<file path="src/rtl/alu_result_fifo_if.sv">
// rtl/alu_result_fifo_if.sv - upstream/downstream handshake bundle for the ALU result stage
interface alu_result_fifo_if #(
  parameter int WIDTH = 32
);
  logic             in_valid;
  logic             in_ready;
  logic [WIDTH-1:0] in_result;
  logic             in_carryout;
  logic             in_overflow;
  logic             out_valid;
  logic             out_ready;
  logic [WIDTH-1:0] out_result;
  logic             out_zero;
  logic             out_negative;
  logic             out_carryout;
  logic             out_overflow;

  modport master (
    output in_valid, in_result, in_carryout, in_overflow, out_ready,
    input  in_ready, out_valid, out_result, out_zero, out_negative,
           out_carryout, out_overflow
  );

  modport slave (
    input  in_valid, in_result, in_carryout, in_overflow, out_ready,
    output in_ready, out_valid, out_result, out_zero, out_negative,
           out_carryout, out_overflow
  );
endinterface

</file>
<file path="src/rtl/alu_result_fifo.sv">
// rtl/alu_result_fifo.sv - buffered ALU result stage with capture-time flags and sticky overflow
module alu_result_fifo #(
  parameter int DEPTH = 4,
  parameter int WIDTH = 32
) (
  input  logic                       clk,
  input  logic                       reset,
  alu_result_fifo_if.slave           bus,
  output logic [$clog2(DEPTH):0]     count,
  input  logic                       clear_sticky,
  output logic                       sticky_overflow
);
  localparam int PW = $clog2(DEPTH);
  localparam int CW = PW + 1;
  localparam int EW = WIDTH + 4;

  // entry layout: {result, zero, negative, carryout, overflow}
  logic [EW-1:0] mem [DEPTH];
  logic [PW-1:0] wr_ptr;
  logic [PW-1:0] rd_ptr;
  logic          enq;
  logic          deq;
  logic [EW-1:0] head;
  logic [EW-1:0] entry_in;

  assign bus.in_ready  = (count < CW'(DEPTH));
  assign bus.out_valid = (count != '0);
  assign enq = bus.in_valid && bus.in_ready;
  assign deq = bus.out_valid && bus.out_ready;

  assign entry_in = {bus.in_result, ~|bus.in_result, bus.in_result[WIDTH-1],
                     bus.in_carryout, bus.in_overflow};

  always_ff @(posedge clk) begin
    if (enq) begin
      mem[wr_ptr] <= entry_in;
    end
  end

  always_ff @(posedge clk) begin
    if (reset) begin
      wr_ptr <= '0;
      rd_ptr <= '0;
      count  <= '0;
    end else begin
      if (enq) begin
        wr_ptr <= wr_ptr + PW'(1);
      end
      if (deq) begin
        rd_ptr <= rd_ptr + PW'(1);
      end
      if (enq && !deq) begin
        count <= count + CW'(1);
      end else if (deq && !enq) begin
        count <= count - CW'(1);
      end
    end
  end

  // a new overflow in the same cycle as a clear takes priority
  always_ff @(posedge clk) begin
    if (reset) begin
      sticky_overflow <= 1'b0;
    end else if (enq && bus.in_overflow) begin
      sticky_overflow <= 1'b1;
    end else if (clear_sticky) begin
      sticky_overflow <= 1'b0;
    end
  end

  assign head = bus.out_valid ? mem[rd_ptr] : '0;
  assign bus.out_result   = head[EW-1:4];
  assign bus.out_zero     = head[3];
  assign bus.out_negative = head[2];
  assign bus.out_carryout = head[1];
  assign bus.out_overflow = head[0];
endmodule

</file>
<file path="src/flat_wrapper.sv">
// flat-port wrapper written by rule: the top's interface ports become plain ports
module alu_result_fifo_flat 
#(
  parameter int DEPTH = 4,
  parameter int WIDTH = 32
)
  (clk, reset, count, clear_sticky, sticky_overflow, bus_in_valid, bus_in_result, bus_in_carryout, bus_in_overflow, bus_out_ready, bus_in_ready, bus_out_valid, bus_out_result, bus_out_zero, bus_out_negative, bus_out_carryout, bus_out_overflow);
  alu_result_fifo_if #(.WIDTH(WIDTH)) bus_i ();
  input  logic clk;
  input  logic reset;
  output logic [$clog2(DEPTH):0] count;
  input  logic clear_sticky;
  output logic sticky_overflow;
  input wire logic [$bits(bus_i.in_valid)-1:0] bus_in_valid;
  input wire logic [$bits(bus_i.in_result)-1:0] bus_in_result;
  input wire logic [$bits(bus_i.in_carryout)-1:0] bus_in_carryout;
  input wire logic [$bits(bus_i.in_overflow)-1:0] bus_in_overflow;
  input wire logic [$bits(bus_i.out_ready)-1:0] bus_out_ready;
  output wire logic [$bits(bus_i.in_ready)-1:0] bus_in_ready;
  output wire logic [$bits(bus_i.out_valid)-1:0] bus_out_valid;
  output wire logic [$bits(bus_i.out_result)-1:0] bus_out_result;
  output wire logic [$bits(bus_i.out_zero)-1:0] bus_out_zero;
  output wire logic [$bits(bus_i.out_negative)-1:0] bus_out_negative;
  output wire logic [$bits(bus_i.out_carryout)-1:0] bus_out_carryout;
  output wire logic [$bits(bus_i.out_overflow)-1:0] bus_out_overflow;
  assign bus_i.in_valid = bus_in_valid;
  assign bus_i.in_result = bus_in_result;
  assign bus_i.in_carryout = bus_in_carryout;
  assign bus_i.in_overflow = bus_in_overflow;
  assign bus_i.out_ready = bus_out_ready;
  assign bus_in_ready = bus_i.in_ready;
  assign bus_out_valid = bus_i.out_valid;
  assign bus_out_result = bus_i.out_result;
  assign bus_out_zero = bus_i.out_zero;
  assign bus_out_negative = bus_i.out_negative;
  assign bus_out_carryout = bus_i.out_carryout;
  assign bus_out_overflow = bus_i.out_overflow;
  alu_result_fifo #(.DEPTH(DEPTH), .WIDTH(WIDTH)) u_core (.clk(clk), .reset(reset), .bus(bus_i), .count(count), .clear_sticky(clear_sticky), .sticky_overflow(sticky_overflow));
endmodule
</file>
<file path="config.mk">
export PLATFORM = asap7
export DESIGN_NAME = alu_result_fifo_flat
export DESIGN_NICKNAME = d
export VERILOG_FILES = /design/src/rtl/alu_result_fifo_if.sv /design/src/rtl/alu_result_fifo.sv /design/src/flat_wrapper.sv
export SDC_FILE = /design/constraint.sdc
export NUM_CORES = 1
export LEC_CHECK = 0
export BUFFER_PORTS_ARGS = -buffer_cell BUFx3_ASAP7_75t_R
export CORE_MARGIN = 1.5
export CORE_UTILIZATION = 54
export CORNER = TC
export DETAILED_ROUTE_END_ITERATION = 10
export GPL_ROUTABILITY_DRIVEN = 0
export PLACE_DENSITY_LB_ADDON = 0.05
export RECOVER_POWER = 25
export SYNTH_ARGS = -nofsm -noshare
export SYNTH_HDL_FRONTEND = slang
export SYNTH_SLANG_ARGS = --single-unit
</file>
<file path="constraint.sdc">
# times in ps, capacitances in fF
create_clock -name clk -period 270 [get_ports clk]
set_clock_uncertainty 20 [all_clocks]
set_input_delay 54 -clock clk [delete_from_list [all_inputs] [get_ports clk]]
set_output_delay 54 -clock clk [all_outputs]
set_load 2 [all_outputs]
</file>
==> results of run 1 <==
[what timing repair did]
item,in CTS,in global routing
gates cloned,43,2
gates resized for setup,205,60
setup buffers,33,10
pin swaps,63,39
hold endpoints to repair,145,0
endpoints found under the setup margin,174,186
hold buffers,72,0
[how the worst max path moves through the flow]
stage	from	slack [ps]	to	cells past startpoint
2_1_floorplan	u_core.count[2]$_SDFFE_PP0P_	-28	u_core.count[2]$_SDFFE_PP0P_	8
3_3_place_gp	register	-18	bus_out_result[9]	4
3_5_place_dp	register	-18	bus_out_result[9]	4
4_1_cts	register	-105	bus_out_result[25]	6
5_1_grt	register	-120	bus_out_result[9]	6
6_report	register	-110	bus_out_result[7]	6
[flip-flops by register name, indices dropped and copies added, names as in the netlist, named ones only]
register,cells
u_core.mem,140
u_core.count,3
u_core.rd_ptr,2
u_core.wr_ptr,2
u_core.sticky_overflow,1
[cells by family (layout without fill, tap and decap cells)]
logic type | after synthesis | after routing | synth area share
AO/OA/AOI/OAI | 256 | 256 | 0.2483
XOR/XNOR | 2 | 2 | 0.003088
adder cells (fa/ha/maj) | 1 | 1 | 0.001965
buffers and inverters | 147 | 382 | 0.1168
flip-flops | 150 | 150 | 0.4211
AND/OR/NAND/NOR | 243 | 243 | 0.2088
[power by group through the flow]
stage | logic [uW] | clock network, uW | registers, uW
after floorplan | 1300 | 0 | 1530
after global placement | 1550 | 0 | 1540
after detailed placement | 1560 | 0 | 1550
after CTS | 1950 | 755 | 1560
after global routing | 2130 | 778 | 1600
final | 2050 | 757 | 1580
[stage by stage]
step	setup TNS [ps]	instances	hold slack (ps)	total power, uW
global route	-9082	1134	1.670	4507
floorplan	-46.45	799	42.20	2827
CTS	-6703	1132	1.733	4259
global placement	-859.2	952	50.65	3088
finish	-7666	1134	3.811	4392
detailed placement	-1094	952	50.26	3108
[area by class of cell]
type / count / area [sq um] / share of cell area
repair buffers: 266 / 34.45 / 0.2396
clock buffers: 27 / 6.167 / 0.04289
clock inverters: 5 / 0.3937 / 0.002737
well taps: 100 / 2.916 / 0.02028
flip-flops and latches: 150 / 43.77 / 0.3044
inverters: 84 / 3.820 / 0.02656
multi-input cells: 502 / 52.28 / 0.3636
[worst max-delay path, cell delays in order, from the launching register on]
cell	delay, ps
DFFHQNx3	76
BUFx6f	31
BUFx12f	23
NAND2x1	15
OA211x2	28
OA21x2	21
BUFx3	18
[cell usage in the layout, fill, tap and decap left out, drive strengths merged, types with 2 or more instances in the layout]
| cell | n |
|---|---|
| AND2 | 3 |
| OR3 | 3 |
| OA211 | 70 |
| OR4 | 9 |
| NAND2 | 72 |
| AND3 | 4 |
| OA21 | 38 |
| AO21 | 140 |
| DFFHQN | 150 |
| NOR2 | 143 |
| AND4 | 6 |
| XNOR2 | 2 |
| OAI21 | 3 |
| NOR3 | 2 |
| BUF | 293 |
| AOI21 | 4 |
| INV | 89 |
[layer usage]
layer,global-route usage,up-vias,wire [um]
M1,-,3070,-
M2,0.2584,4405,974
M3,0.2396,571,1379
M4,0.03283,73,292
M5,0.02309,0,65
M6,0,0,0
M7,0,-,0
==> reports/results.tsv, run 1 <==
metric	value	unit
Worst Tran Pin Value	62.96	ps
setup repair after global routing missed its margin	yes	
Hold Fails Final Rpt	0	
Slew Limit Fails	0	
static leakage	0.1545	uW
crit share post-route	1.408	
Netlist cell types	24	
reg2reg end	u_core.mem[0][27]$_DFFE_PP_	
antenna cells	0	
Setup Crit Path Kind	reg2out	
part of the Yosys area used for sequential elements	0.4211	
Endpoint, Worst Hold	u_core.sticky_overflow$_SDFFE_PP0P_	
CTS max path bufs	2	
CP Launch Type	register	
Final setup viols	184	
status	finished with violations	
R2R cell count	9	
dominant cells by area after synthesis	DFFHQNx1, NOR2x1, AO21x1	
port buffer count	80	
fraction of layout instances using a drive strength above 1	0.5126	
Sw Ratio	0.3139	
Data required, critical path	196	ps
Seq pwr share	0.360	
dominant synthesized flop cell	DFFHQNx1	
vias	8119	
pre-CTS WS	-18.04	ps
Die Area	284.6	sq um
post-synth top area share	0.4211	
Hold WC Path Type	in2reg	
largest net degree at the start of global routing	36	
Chip Width	16.87	um
WL final	2.713	mm
H-tree depth	4	
GRT Resource Usage Total	0.1146	
synthesized cell area	103.9	sq um
DP HPWL	1.252	mm
count leader, synth	DFFHQNx1	
Initial DRT Pass Iterations	4	
Worst slew margin	0.8032	
Critical R2R Launch	u_core.count[2]$_SDFFE_PP0P_	
hold path cells	5	
CTS tree	built	
Area Overhead vs Synth	38.43	%
fin worst setup slack	-110.1	ps
Core Util, Final	0.7705	
Num Clock Sinks	150	
failing checks	negative setup slack	
clock power share	0.172	
Pint	3013	uW
commonest cells in the netlist	DFFHQNx1, NOR2x1, AO21x1	
grt ovf	0	
synth warn	1	
FILL cells	862	
design area	143.8	sq um
crit-path max FO	16	
Pwr Density	30540	nW/um^2
Mapped Nets	839	
row count	50	
Yosys reg bits	150	
Nets	1061	
WL/cell	2.392	um
Post-Syn Instances	799	
VDD IR-drop max	8516	uV
P_sw	1379	uW
clock latency on the worst-skew pair	85	ps
FMAX	2631	MHz
hold path startpoint	clear_sticky	
cell accounting for the most synthesized area	DFFHQNx1	
Vias per Instance	7.160	
Placeable Area	186.6	sq um
I/O Pins	81	
first-pass GRT wire length	4.075	mm
TritonCTS buffer count	17	
clock period minus final worst setup slack	380.1	ps
Worst-path clk slew	16	ps
Gate power share	0.468	
Async SR Flop Fraction	0	
1st-iter DRT viols	160	
MaxCap Viol Count	0	
number of global-route vias before repair	7689	
crit end category	primary output	
number of remaining DRC errors	0	
clk root buf	BUFx4	
R2R setup slack	-39	ps
DP Area	110.4	sq um
chip height	16.87	um
starting density of the core	0.5566	
Critical Path AT	306	ps
Routed Antenna Nets	0	
Synth Area per Inst	0.1300	sq um
No activity file was read; power rests on OpenSTA's default activity.
==> inputs of run 2 (changes only) <==
--- a/config.mk
+++ b/config.mk
@@ -6,13 +6,16 @@
 export NUM_CORES = 1
 export LEC_CHECK = 0
 export BUFFER_PORTS_ARGS = -buffer_cell BUFx3_ASAP7_75t_R
+export CELL_PAD_IN_SITES_DETAIL_PLACEMENT = 1
+export CELL_PAD_IN_SITES_GLOBAL_PLACEMENT = 1
 export CORE_MARGIN = 1.5
-export CORE_UTILIZATION = 54
+export CORE_UTILIZATION = 43
 export CORNER = TC
 export DETAILED_ROUTE_END_ITERATION = 10
 export GPL_ROUTABILITY_DRIVEN = 0
 export PLACE_DENSITY_LB_ADDON = 0.05
 export RECOVER_POWER = 25
+export SETUP_SLACK_MARGIN = 30.0
 export SYNTH_ARGS = -nofsm -noshare
 export SYNTH_HDL_FRONTEND = slang
 export SYNTH_SLANG_ARGS = --single-unit
==> run 2 against run 1 <==
Net effect:
- the flow still finishes with violations (negative setup slack)
- combinational power hardly changed
- cell area is 1.7% higher
- setup slack improved by 0.23 ps
- sequential power increased by 4%
==> reports/results.tsv, run 2 (same netlist as run 1, synthesis figures left out) <==
metric	value	unit
pre-CTS WS	-24.49	ps
FILL cells	1627	
Chip Width	18.54	um
number of global-route vias before repair	7920	
setup repair after global routing missed its margin	yes	
port buffer count	80	
commonest non-fill, non-tap cell in the layout	DFFHQNx1	
Initial DRT Pass Iterations	4	
Area Overhead vs Synth	40.83	%
MaxCap Viol Count	0	
WL final	2.843	mm
Hold WC Path Type	in2reg	
Worst-path clk slew	16	ps
WHS	5.253	ps
FMAX	2633	MHz
first-pass GRT wire length	4.348	mm
Top Registers	u_core.mem: 140 flops, u_core.count: 3 flops	
DP HPWL	1.446	mm
clock latency on the worst-skew pair	88	ps
Routed Antenna Nets	0	
chip height	18.54	um
non-filler cells, final	1150	
Hold Fails Final Rpt	0	
Die Area	343.8	sq um
delay-heaviest family, CP	buffers and inverters	
I/O Pins	81	
Fin Setup TNS	-8781	ps
largest net degree at the start of global routing	36	
clk root buf	BUFx4	
fraction of layout instances using a drive strength above 1	0.5792	
number of remaining DRC errors	0	
Critical Path, Cell by Cell	BUFx6f, BUFx12f, NAND2x1, OA211x2, OA21x2, BUFx3	
WL/cell	2.472	um
vias	8063	
Vias per Instance	7.011	
GRT Resource Usage Total	0.1012	
grt ovf	0	
row count	57	
placed insts	972	
Critical Path AT	306	ps
Reg area	43.78	sq um
Worst Tran Pin Value	64.04	ps
Final setup viols	184	
CTS tree	built	
VDD IR-drop max	8392	uV
Worst slew margin	0.7999	
Num Clock Sinks	150	
TritonCTS buffer count	17	
Core Util, Final	0.6134	
largest register by flop count	u_core.mem	
fin worst setup slack	-109.9	ps
crit share post-route	1.407	
Data required, critical path	196	ps
Setup Crit Path Kind	reg2out	
max FFs per register	140	
Placeable Area	238.5	sq um
status	finished with violations	
Critical R2R Launch	u_core.count[2]$_SDFFE_PP0P_	
CP peak stage delay	75	ps
hold path startpoint	bus_in_carryout	
crit end category	primary output	
clock period minus final worst setup slack	379.9	ps
H-tree depth	4	
CP bufs+invs	3	
Critical Path Slowest Stage Cell	DFFHQNx3	
antenna cells	0	
commonest cells after routing, fill and taps aside	DFFHQNx1, NOR2x2, AO21x1, BUFx3, INVx1	
Nets	1064	
Slew Limit Fails	0	
starting density of the core	0.4355	
CTS max path bufs	2	
failing checks	negative setup slack	
Pwr Density	30070	nW/um^2
static leakage	0.1538	uW
crit-path max FO	18	
1st-iter DRT viols	163	
CP Launch Type	register	
area occupied by multi-input gates	56.31	sq um
run 2: metrics by stage:
stage | instance area, sq um | total power [uW]
finish | 146.3 | 4400
global route | 146.3 | 4540
CTS | 142.5 | 4297
detailed placement | 111.2 | 3134
global placement | 111.2 | 3105
floorplan | 104.6 | 2832
run 2: routing by layer:
metal / part of all wire / vias up / GRT usage / routed length (um)
M1: - / 3075 / - / -
M2: 0.39 / 4565 / 0.2213 / 1100
M3: 0.51 / 351 / 0.2167 / 1460
M4: 0.069 / 72 / 0.02459 / 196
M5: 0.030 / 0 / 0.02684 / 85
M6: 0 / 0 / 0 / 0
M7: 0 / - / 0 / 0
run 2: worst paths after layout:
check | endpoint | slack (ps) | cells after the start
max | bus_out_result[5] | -110 | 6
min | u_core.mem[2][1]$_DFFE_PP_ | 5 | 4
max reg2reg | u_core.mem[0][11]$_DFFE_PP_ | -45 | 10
min reg2reg | u_core.mem[2][12]$_DFFE_PP_ | 51 | 2
run 2: power by group:
group | internal [uW] | switching [uW] | leakage [uW] | total, uW
clock | 423 | 271 | 0.00869 | 693
combinational | 1270 | 798 | 0.111 | 2070
sequential | 1270 | 366 | 0.0345 | 1640
run 2: worst min-delay path: stages:
cell and delay (ps):
BUFx2 15, BUFx3 16, BUFx2 20, AO21x1 21
run 2: timing repair:
| item | in CTS | in global routing |
|---|---|---|
| pin swaps | 5 | 8 |
| setup buffers | 27 | 4 |
| hold buffers | 74 | 2 |
| gates cloned | 39 | 1 |
| hold endpoints to repair | 146 | 2 |
| resized for setup | 275 | 51 |
| setup endpoints to repair | 187 | 189 |
run 2: final cells by class:
type,count,area share
Sequential cell,150,0.2993
Tap cell,114,0.02272
Clock inverter,7,0.004086
Inverter,84,0.02611
Multi-Input combinational cell,502,0.3849
Timing Repair Buffer,269,0.2268
Clock buffer,24,0.03608
==> inputs of run 3 (changes only) <==
--- a/config.mk
+++ b/config.mk
@@ -5,11 +5,12 @@
 export SDC_FILE = /design/constraint.sdc
 export NUM_CORES = 1
 export LEC_CHECK = 0
+export ABC_AREA = 1
 export BUFFER_PORTS_ARGS = -buffer_cell BUFx3_ASAP7_75t_R
 export CELL_PAD_IN_SITES_DETAIL_PLACEMENT = 1
 export CELL_PAD_IN_SITES_GLOBAL_PLACEMENT = 1
 export CORE_MARGIN = 1.5
-export CORE_UTILIZATION = 43
+export CORE_UTILIZATION = 42
 export CORNER = TC
 export DETAILED_ROUTE_END_ITERATION = 10
 export GPL_ROUTABILITY_DRIVEN = 0
==> run 3 against run 2 <==
Net effect:
- the flow still finishes with violations (negative setup slack)
- area after synthesis shrank 6.4%
- synthesized cell count is 7.1% lower
- sequential power is 3% lower
- register-to-register slack improved by 9.6 ps
- fmax up 2.1%
- sequential cell count is the same
- routed wire length fell by 5.7%
- via count down 4.3%
- combinational power barely moved
- die area decreased by 3.5%
- setup slack gained 7.7 ps
- non-clock buffer count rose by 1
- highest routed layer unchanged
==> reports/results.tsv, run 3 <==
metric	value	unit
FMAX	2687	MHz
row count	55	
port buffer count	80	
CP bufs+invs	3	
number of remaining DRC errors	0	
chip height	18.22	um
simple-gate share of the synthesized area	0.1750	
I/O Pins	81	
CTS max path bufs	2	
grt ovf	0	
first-pass GRT wire length	4.105	mm
Nets	1016	
delay-heaviest family, CP	flip-flops	
commonest cells in the netlist	AO21x1, NOR2x1, DFFHQNx1	
crit share post-route	1.378	
status	finished with violations	
Vias per Instance	7.018	
MaxCap Viol Count	0	
clock period minus final worst setup slack	372.2	ps
Critical R2R Launch	u_core.count[2]$_SDFFE_PP0P_	
clock latency on the worst-skew pair	85	ps
Num Clock Sinks	150	
Worst slew margin	0.7774	
Async SR Flop Fraction	0	
R2R cell count	9	
cell accounting for the most synthesized area	DFFHQNx1	
Chip Width	18.22	um
clock power share	0.148	
Core Util, Final	0.6201	
antenna cells	0	
max FFs per register	140	
CTS tree	built	
commonest non-fill, non-tap cell in the layout	AO21x1	
main combinational cell family by area after synthesis	compound AO/OA/AOI/OAI gates	
post-synth top area share	0.4498	
DP HPWL	1.488	mm
complex-gate fraction of the synthesized area	0.3093	
Design Power	4309	uW
commonest cells after routing, fill and taps aside	AO21x1, DFFHQNx1, NOR2x2, BUFx3, BUFx2	
WL/cell	2.439	um
largest register by flop count	u_core.mem	
Setup Crit Path Kind	reg2out	
P_sw	1495	uW
WHS	6.626	ps
Critical Path Slowest Stage Cell	DFFHQNx2	
Hold WC Path Type	in2reg	
DP Area	110.3	sq um
XOR/XNOR Fraction of Synth Area	0.003299	
fin worst setup slack	-102.2	ps
CP Launch Type	register	
synthesized cell area	97.23	sq um
Pint	2813	uW
Synth Area per Inst	0.1310	sq um
Crit path top cell by count	AO21x1	
hold path cells	5	
Netlist cell types	25	
TritonCTS buffer count	17	
VDD IR-drop max	9726	uV
Initial DRT Pass Iterations	3	
dominant cells by area after synthesis	DFFHQNx1, AO21x1, NOR2x1	
count leader, synth	AO21x1	
Post-Syn Instances	742	
Gate power share	0.482	
FILL cells	1540	
Placeable Area	225.3	sq um
Pwr Density	30840	nW/um^2
Seq pwr share	0.370	
Hold Fails Final Rpt	0	
Slew Limit Fails	0	
Worst-path clk slew	17	ps
Data required, critical path	196	ps
part of the Yosys area used for sequential elements	0.4498	
Mapped Nets	782	
synth warn	1	
pre-CTS WS	-10.48	ps
GRT Resource Usage Total	0.09917	
CP Depth	6	
setup repair after global routing missed its margin	yes	
starting density of the core	0.4315	
design area	139.7	sq um
adder-cell share of the synthesized area	0.002099	
Yosys reg bits	150	
Critical Path, Cell by Cell	INVx4, BUFx6f, AO21x1, AO21x1, AOI21x1, BUFx3	
H-tree depth	4	
Routed Antenna Nets	0	
Final setup viols	188	
Critical Path AT	298	ps
number of global-route vias before repair	7685	
WL final	2.680	mm
crit-path max FO	18	
Top Registers	u_core.mem: 140 flops, u_core.count: 3 flops	
Area Overhead vs Synth	43.69	%
largest net degree at the start of global routing	45	
clk root buf	BUFx4	
fraction of layout instances using a drive strength above 1	0.4479	
dominant synthesized flop cell	DFFHQNx1	
failing checks	negative setup slack	
Sw Ratio	0.3470	
CP peak stage delay	73	ps
hold path startpoint	clear_sticky	
Die Area	331.8	sq um
crit end category	primary output	
Worst Tran Pin Value	71.24	ps
1st-iter DRT viols	164	
static leakage	0.1415	uW
vias	7713	
-- run 3: cell count changes after synthesis, moves of 5 or more --
cell     change
OA211x2     -70
OA21x2      -37
AO21x1     +173
AO21x2      -35
AOI21x1     +38
BUFx2       +11
BUFx12f     -14
OR4x1        -9
NOR2x1      +21
INVx1       -72
BUFx3        -5
AND4x1       -6
NAND2x1     -61
-- run 3: cell families (layout without fill, tap and decap cells) --
kind of cell / Yosys count / count (layout)
simple gates: 191 / 192
xor+xnor: 2 / 2
buf+inv: 71 / 317
fa+ha+maj: 1 / 1
compound gates: 327 / 327
flops: 150 / 150
-- run 3: power by group through the flow --
stage,clock (uW),combinational [uW],sequential (uW)
4_1_cts,642,2000,1570
5_1_grt,662,2170,1610
6_report,638,2080,1590
2_1_floorplan,0,1360,1530
3_3_place_gp,0,1720,1550
3_5_place_dp,0,1740,1560
-- run 3: tightest hold or removal path: cells and delay by family --
| family | cells | cell delay [ps] |
|---|---|---|
| AND/OR/NAND/NOR | 2 | 26 |
| AO/OA/AOI/OAI | 1 | 16 |
| buffers and inverters | 2 | 29 |
-- run 3: what timing repair did --
action / 4_1_cts / 5_1_grt
setup endpoints to repair: 186 / 191
hold buffers: 75 / 1
gates resized for setup: 169 / 56
pin swaps: 19 / 13
cloned: 30 / 1
hold endpoints to repair: 146 / 1
setup buffers: 31 / 8
-- run 3: cell type report --
type	instances	area, sq um	share of cell area
tap	110	3.208	0.02296
clock buffer	22	4.359	0.03120
clock inverter	10	1.225	0.008766
inverter	15	0.9914	0.007096
multi-input combinational	522	54.66	0.3912
sequential	150	43.77	0.3133
timing repair buffer	270	31.51	0.2255
-- run 3: path summary, 6_finish.rpt --
path	endpoint	slack, ps
setup / recovery	bus_out_result[14]	-102
hold / removal	u_core.sticky_overflow$_SDFFE_PP0P_	7
setup reg to reg	u_core.mem[1][28]$_DFFE_PP_	-35
hold reg to reg	register	48
-- run 3: per-layer routing --
layer | global-route usage | vias to the layer above | wire length [um]
M3 | 0.2090 | 358 | 1355
M1 | - | 2967 | -
M4 | 0.02300 | 65 | 216
M7 | 0 | - | 0
M2 | 0.2251 | 4323 | 1041
M6 | 0 | 0 | 0
M5 | 0.02284 | 0 | 67
-- run 3: per-stage QoR --
| stage | std cells | TNS, ps |
|---|---|---|
| 3_3_place_gp | 921 | -216.5 |
| 5_1_grt | 1099 | -8759 |
| 3_5_place_dp | 921 | -261.7 |
| 4_1_cts | 1089 | -6327 |
| 2_1_floorplan | 742 | -0.4077 |
| 6_report | 1099 | -7178 |
